[config.mk]
export PLATFORM = asap7
export DESIGN_NAME = mul_share_arbiter
export DESIGN_NICKNAME = d
export VERILOG_FILES = /design/src/rtl/mul_arb_pkg.sv /design/src/rtl/mul_share_arbiter_rr_arbiter.sv /design/src/rtl/mul_share_arbiter.sv
export SDC_FILE = /design/constraint.sdc
export NUM_CORES = 1
export LEC_CHECK = 0
export ABC_CLOCK_PERIOD_IN_PS = 630
export BUFFER_PORTS_ARGS = -buffer_cell BUFx2_ASAP7_75t_R
export CAP_MARGIN = 20
export CORE_ASPECT_RATIO = 1.1
export CORE_UTILIZATION = 45
export CORNER = TC
export DETAILED_ROUTE_END_ITERATION = 8
export PLACE_DENSITY = 0.8
export SLEW_MARGIN = 5
export SYNTH_ARGS = -nofsm -noshare
export SYNTH_HDL_FRONTEND = slang
export SYNTH_SLANG_ARGS = --single-unit
[constraint.sdc]
# times in ps, capacitances in fF
create_clock -name clk -period 630 [get_ports clk]
set_clock_uncertainty 10 [all_clocks]
set_input_delay 63 -clock clk [delete_from_list [all_inputs] [get_ports clk]]
set_output_delay 63 -clock clk [all_outputs]
set_load 2 [all_outputs]
[src/rtl/mul_arb_pkg.sv]
// mul_arb_pkg: shared types for the multiplier-sharing arbiter
package mul_arb_pkg;
    typedef enum logic [1:0] {IDLE, ISSUE, WAIT, RESP} state_t;
endpackage

[src/rtl/mul_share_arbiter_rr_arbiter.sv]
// rr_arbiter: combinational round-robin pick starting at ptr and wrapping modulo NREQ
module rr_arbiter #(
    parameter  int NREQ = 2,
    localparam int IDW  = $clog2(NREQ)
) (
    input  logic [NREQ-1:0] req,
    input  logic [IDW-1:0]  ptr,
    output logic [NREQ-1:0] gnt,
    output logic [IDW-1:0]  idx,
    output logic            any_valid
);
    logic [NREQ-1:0] rot;
    logic [IDW-1:0]  off;
    logic [IDW:0]    sum;

    // rotate so the pointer sits at bit 0, take the lowest set bit, then undo the rotation
    always_comb begin
        rot       = NREQ'({req, req} >> ptr);
        off       = '0;
        for (int k = NREQ - 1; k >= 0; k--)
            if (rot[k]) off = IDW'(k);
        sum       = {1'b0, ptr} + {1'b0, off};
        idx       = (sum >= (IDW+1)'(NREQ)) ? IDW'(sum - (IDW+1)'(NREQ)) : IDW'(sum);
        any_valid = |req;
        gnt       = any_valid ? NREQ'(1) << idx : '0;
    end
endmodule

[src/rtl/mul_share_arbiter.sv]
// mul_share_arbiter: shares one val/rdy multiplier among NREQ requesters, one multiply in flight
module mul_share_arbiter
    import mul_arb_pkg::*;
#(
    parameter  int NREQ = 2,
    parameter  int W    = 6,
    localparam int IDW  = $clog2(NREQ)
) (
    input  logic              clk,
    input  logic              rst_n,
    input  logic [NREQ-1:0]   req_recv_val,
    output logic [NREQ-1:0]   req_recv_rdy,
    input  logic [NREQ*W-1:0] req_a,
    input  logic [NREQ*W-1:0] req_b,
    output logic [NREQ-1:0]   req_send_val,
    input  logic [NREQ-1:0]   req_send_rdy,
    output logic [NREQ*W-1:0] req_c,
    output logic              mul_recv_val,
    input  logic              mul_recv_rdy,
    output logic [W-1:0]      mul_a,
    output logic [W-1:0]      mul_b,
    input  logic              mul_send_val,
    output logic              mul_send_rdy,
    input  logic [W-1:0]      mul_c,
    output logic              busy,
    output logic [IDW-1:0]    grant_id
);
    state_t          state, state_n;
    logic [IDW-1:0]  ptr, owner, win;
    logic [NREQ-1:0] gnt;
    logic            any_valid, fire;
    logic [W-1:0]    a_q, b_q, c_q;

    rr_arbiter #(.NREQ(NREQ)) u_rr (
        .req       (req_recv_val),
        .ptr       (ptr),
        .gnt       (gnt),
        .idx       (win),
        .any_valid (any_valid)
    );

    assign fire     = (state == IDLE) && any_valid;
    assign mul_a    = a_q;
    assign mul_b    = b_q;
    assign busy     = state != IDLE;
    assign grant_id = owner;

    // next state and per-state handshake outputs; only the owner lane ever sees a response
    always_comb begin
        state_n      = state;
        req_recv_rdy = '0;
        req_send_val = '0;
        req_c        = '0;
        mul_recv_val = 1'b0;
        mul_send_rdy = 1'b0;
        case (state)
            IDLE: begin
                req_recv_rdy = gnt;
                if (any_valid) state_n = ISSUE;
            end
            ISSUE: begin
                mul_recv_val = 1'b1;
                if (mul_recv_rdy) state_n = WAIT;
            end
            WAIT: begin
                mul_send_rdy = 1'b1;
                if (mul_send_val) state_n = RESP;
            end
            RESP: begin
                req_send_val[owner]  = 1'b1;
                req_c[owner*W +: W]  = c_q;
                if (req_send_rdy[owner]) state_n = IDLE;
            end
            default: state_n = IDLE;
        endcase
    end

    // state register
    always_ff @(posedge clk or negedge rst_n) begin
        if (!rst_n) state <= IDLE;
        else        state <= state_n;
    end

    // grant bookkeeping, operand latch on request fire, result latch on multiplier fire
    always_ff @(posedge clk or negedge rst_n) begin
        if (!rst_n) begin
            ptr   <= '0;
            owner <= '0;
            a_q   <= '0;
            b_q   <= '0;
            c_q   <= '0;
        end else begin
            if (fire) begin
                owner <= win;
                ptr   <= (win == IDW'(NREQ - 1)) ? '0 : win + 1'b1;
                a_q   <= req_a[win*W +: W];
                b_q   <= req_b[win*W +: W];
            end
            if (state == WAIT && mul_send_val) c_q <= mul_c;
        end
    end
endmodule

==> impl_metrics.toml <==
[worst_setup_path]
cp-startpoint = "state[0]"
crit_path_end = "req_recv_rdy[1]"
worst_setup_path_end_kind = "primary output"
crit_required_ps = 557
critical_path_depth = 4
reg2reg_to = "mul_b[2]"
slowest_delay_ps = 91
reg2reg_depth = 4
cpMaxStageDelayCell = "DFFASRHQNx1"
cp_max_fo = 14
cp_cell_sequence = "AND2x4, INVx3, AOI211x1, BUFx2"
start_kind = "flip-flop"
cp_data_arrival_time_ps = 295
cp_top_family = "flip-flops"
crit_buf_inv = 2
path_class = "reg -> out"
r2r_slack_ps = 349
reg2reg_from = "state[0]"

[die]
start_util = 0.4643
dieHeight_um = 8.351
die_x_um = 7.774
core-area_sq_um = 35.55
rows = 23
num_io_pins = 70
dieArea_sq_um = 64.92

[placement]
hpwl_um = 331.6
port_buffers = 69
gp_congestion = 0.5290
postPlaceCellArea_sq_um = 23.07
dp_cells = 239
dpl_worst_slack_ps = 323.8

[pwr]
internal_power_mw = 0.1361
ir_drop_mv = 5.678
p_leak_nw = 15.22
p_seq_frac = 0.384
clockPowerShare = 0.081
p_total_mw = 0.2261
p_sw_mw = 0.08992
p_per_area_nw_per_um2 = 9679
power.share.switching = 0.3978
p_comb_frac = 0.535

[sta]
drv_slew = 0
relSlewSlack = 0.5496
min_period_over_period = 0.5846
worst_pin_slew_ps = 144.1
fin_setup_tns_ps = 0
finalCriticalPeriod_ps = 368.3
setup_ws_ps = 261.7
max_freq_mhz = 2715
setup_viol = 0
hold_violations = 0
holdWs_ps = 9.557
rsz0062_at_grt = "false"

[logic_synthesis]
ys_top_cells_by_count = "DFFASRHQNx1 (22), INVx1 (22), NOR2x1 (17), AO222x2 (12), AO21x1 (8)"
ys_seq_elements = 22
async_flop_share = 1.000
ys_types = 18
yosysTopAreaCell = "DFFASRHQNx1"
syn_inst = 110
ys_seq_area_frac = 0.5053
netlist.area_leader.share = 0.5053
syn_avg_cell_area_sq_um = 0.1500
synth_area_leaders = "DFFASRHQNx1 (51%), AO222x2 (13%), NOR2x1 (9.0%)"
yosys_warnings = 1
syn-cell-area_sq_um = 16.51
ys.flop_type = "DFFASRHQNx1"

[job]
drv_cap = 0

[cts]
cts-root-buf = "BUFx2"
path_clk_slew_ps = 38
ctsHtreeMaxLevel = 1
post_cts_resized = 0
cts_tree = "done"
cts_setup_buffers = 0
hold_buffers = 0
clock-sinks = 22
clock_latency_ps = 48
numCtsBuffers = 3
cts.path.max_buffers = 2

[global_route]
grt_usage = 0.07504
overflow = 0
grt_pass1_vias = 1390
grt_max_degree = 23
grt_pass1_wl_um = 611

[cells_and_area]
seq_area_sq_um = 8.340
nFillCells = 191
nets = 236
drive_above_1_share = 0.4873
layoutNonFillerInstCount = 243
finish.utilization = 0.6571
areaGrowthSynthToFinish_pct = 41.52
postLayoutCellArea_sq_um = 23.36
multiInputGateArea_sq_um = 6.357
antenna_cells = 0

[worst_hold_path]
hold_class = "in -> async"

[drt]
dr.pass1.iters = 2
ant_nets = 0
viasPerCell = 5.638
wl_per_cell_um = 1.605
drt_iter0_drc = 54
vias = 1370
wl_um = 390
drc = 0

[status]
status = "finished clean"
## final cells by class
class,count,area share
Multi-Input combinational cell,57,0.2722
Clock inverter,1,0.003121
Inverter,23,0.04432
Clock buffer,3,0.009363
Timing Repair Buffer,69,0.2154
Tie cell,22,0.04120
Sequential cell,22,0.3571
Tap cell,46,0.05743
## flip-flops by register name, indices dropped and copies added, names as in the netlist
name,cells
c_q,6
grant_id,1
mul_a,6
mul_b,6
ptr,1
state,2
## metal layers
layer	part of all wire	vias up	routed length, um	GRT usage
M1	-	522	-	-
M2	0.31	704	120	0.1317
M3	0.47	112	182	0.1512
M4	0.15	32	57	0.05020
M5	0.072	0	28	0.03691
M6	0	0	0	0
M7	0	-	0	0
## cell usage in the layout, fill, tap and decap left out
cell type    count
BUFx2           72
INVx1           22
DFFASRHQNx1     22
TIEHIx1         22
NOR2x1          17
AO222x2         12
AO21x1           8
AND2x2           4
OR3x1            4
OA21x2           4
AOI21x1          3
INVx3            2
AND2x4           1
OA211x2          1
AOI211x1         1
AND3x1           1
NAND2x1          1
## worst min-delay path by stage
stage / endpoint / slack (ps) / cells after the start
2_1_floorplan: c_q[0] / 32 / 0
3_3_place_gp: ptr / 55 / 1
3_5_place_dp: ptr / 56 / 1
4_1_cts: mul_a[1] / 10 / 1
5_1_grt: mul_b[3] / 8 / 1
6_report: mul_a[1] / 10 / 1
## cell families (layout without fill, tap and decap cells)
kind of cell	count (synthesis)	in the layout	synth area share
buf+inv	30	96	0.1069
other cells	1	22	0.002650
flops	22	22	0.5053
compound gates	29	29	0.2332
simple gates	28	28	0.1519
## power groups by stage
stage          Combinational, mW  Clock, mW  Sequential (mW)
4_1_cts                    0.122     0.0185           0.0868
2_1_floorplan             0.0923          0           0.0849
3_3_place_gp               0.119          0           0.0876
6_report                   0.121     0.0183           0.0868
3_5_place_dp               0.122          0           0.0884
5_1_grt                    0.126     0.0196           0.0879
## worst register-to-register path, stage delays in order, from the launching register on
cell and delay, ps:
DFFASRHQNx1 91, AND2x4 33, INVx3 8, AOI211x1 68, AO222x2 55
No activity file was read; power rests on OpenSTA's default activity.
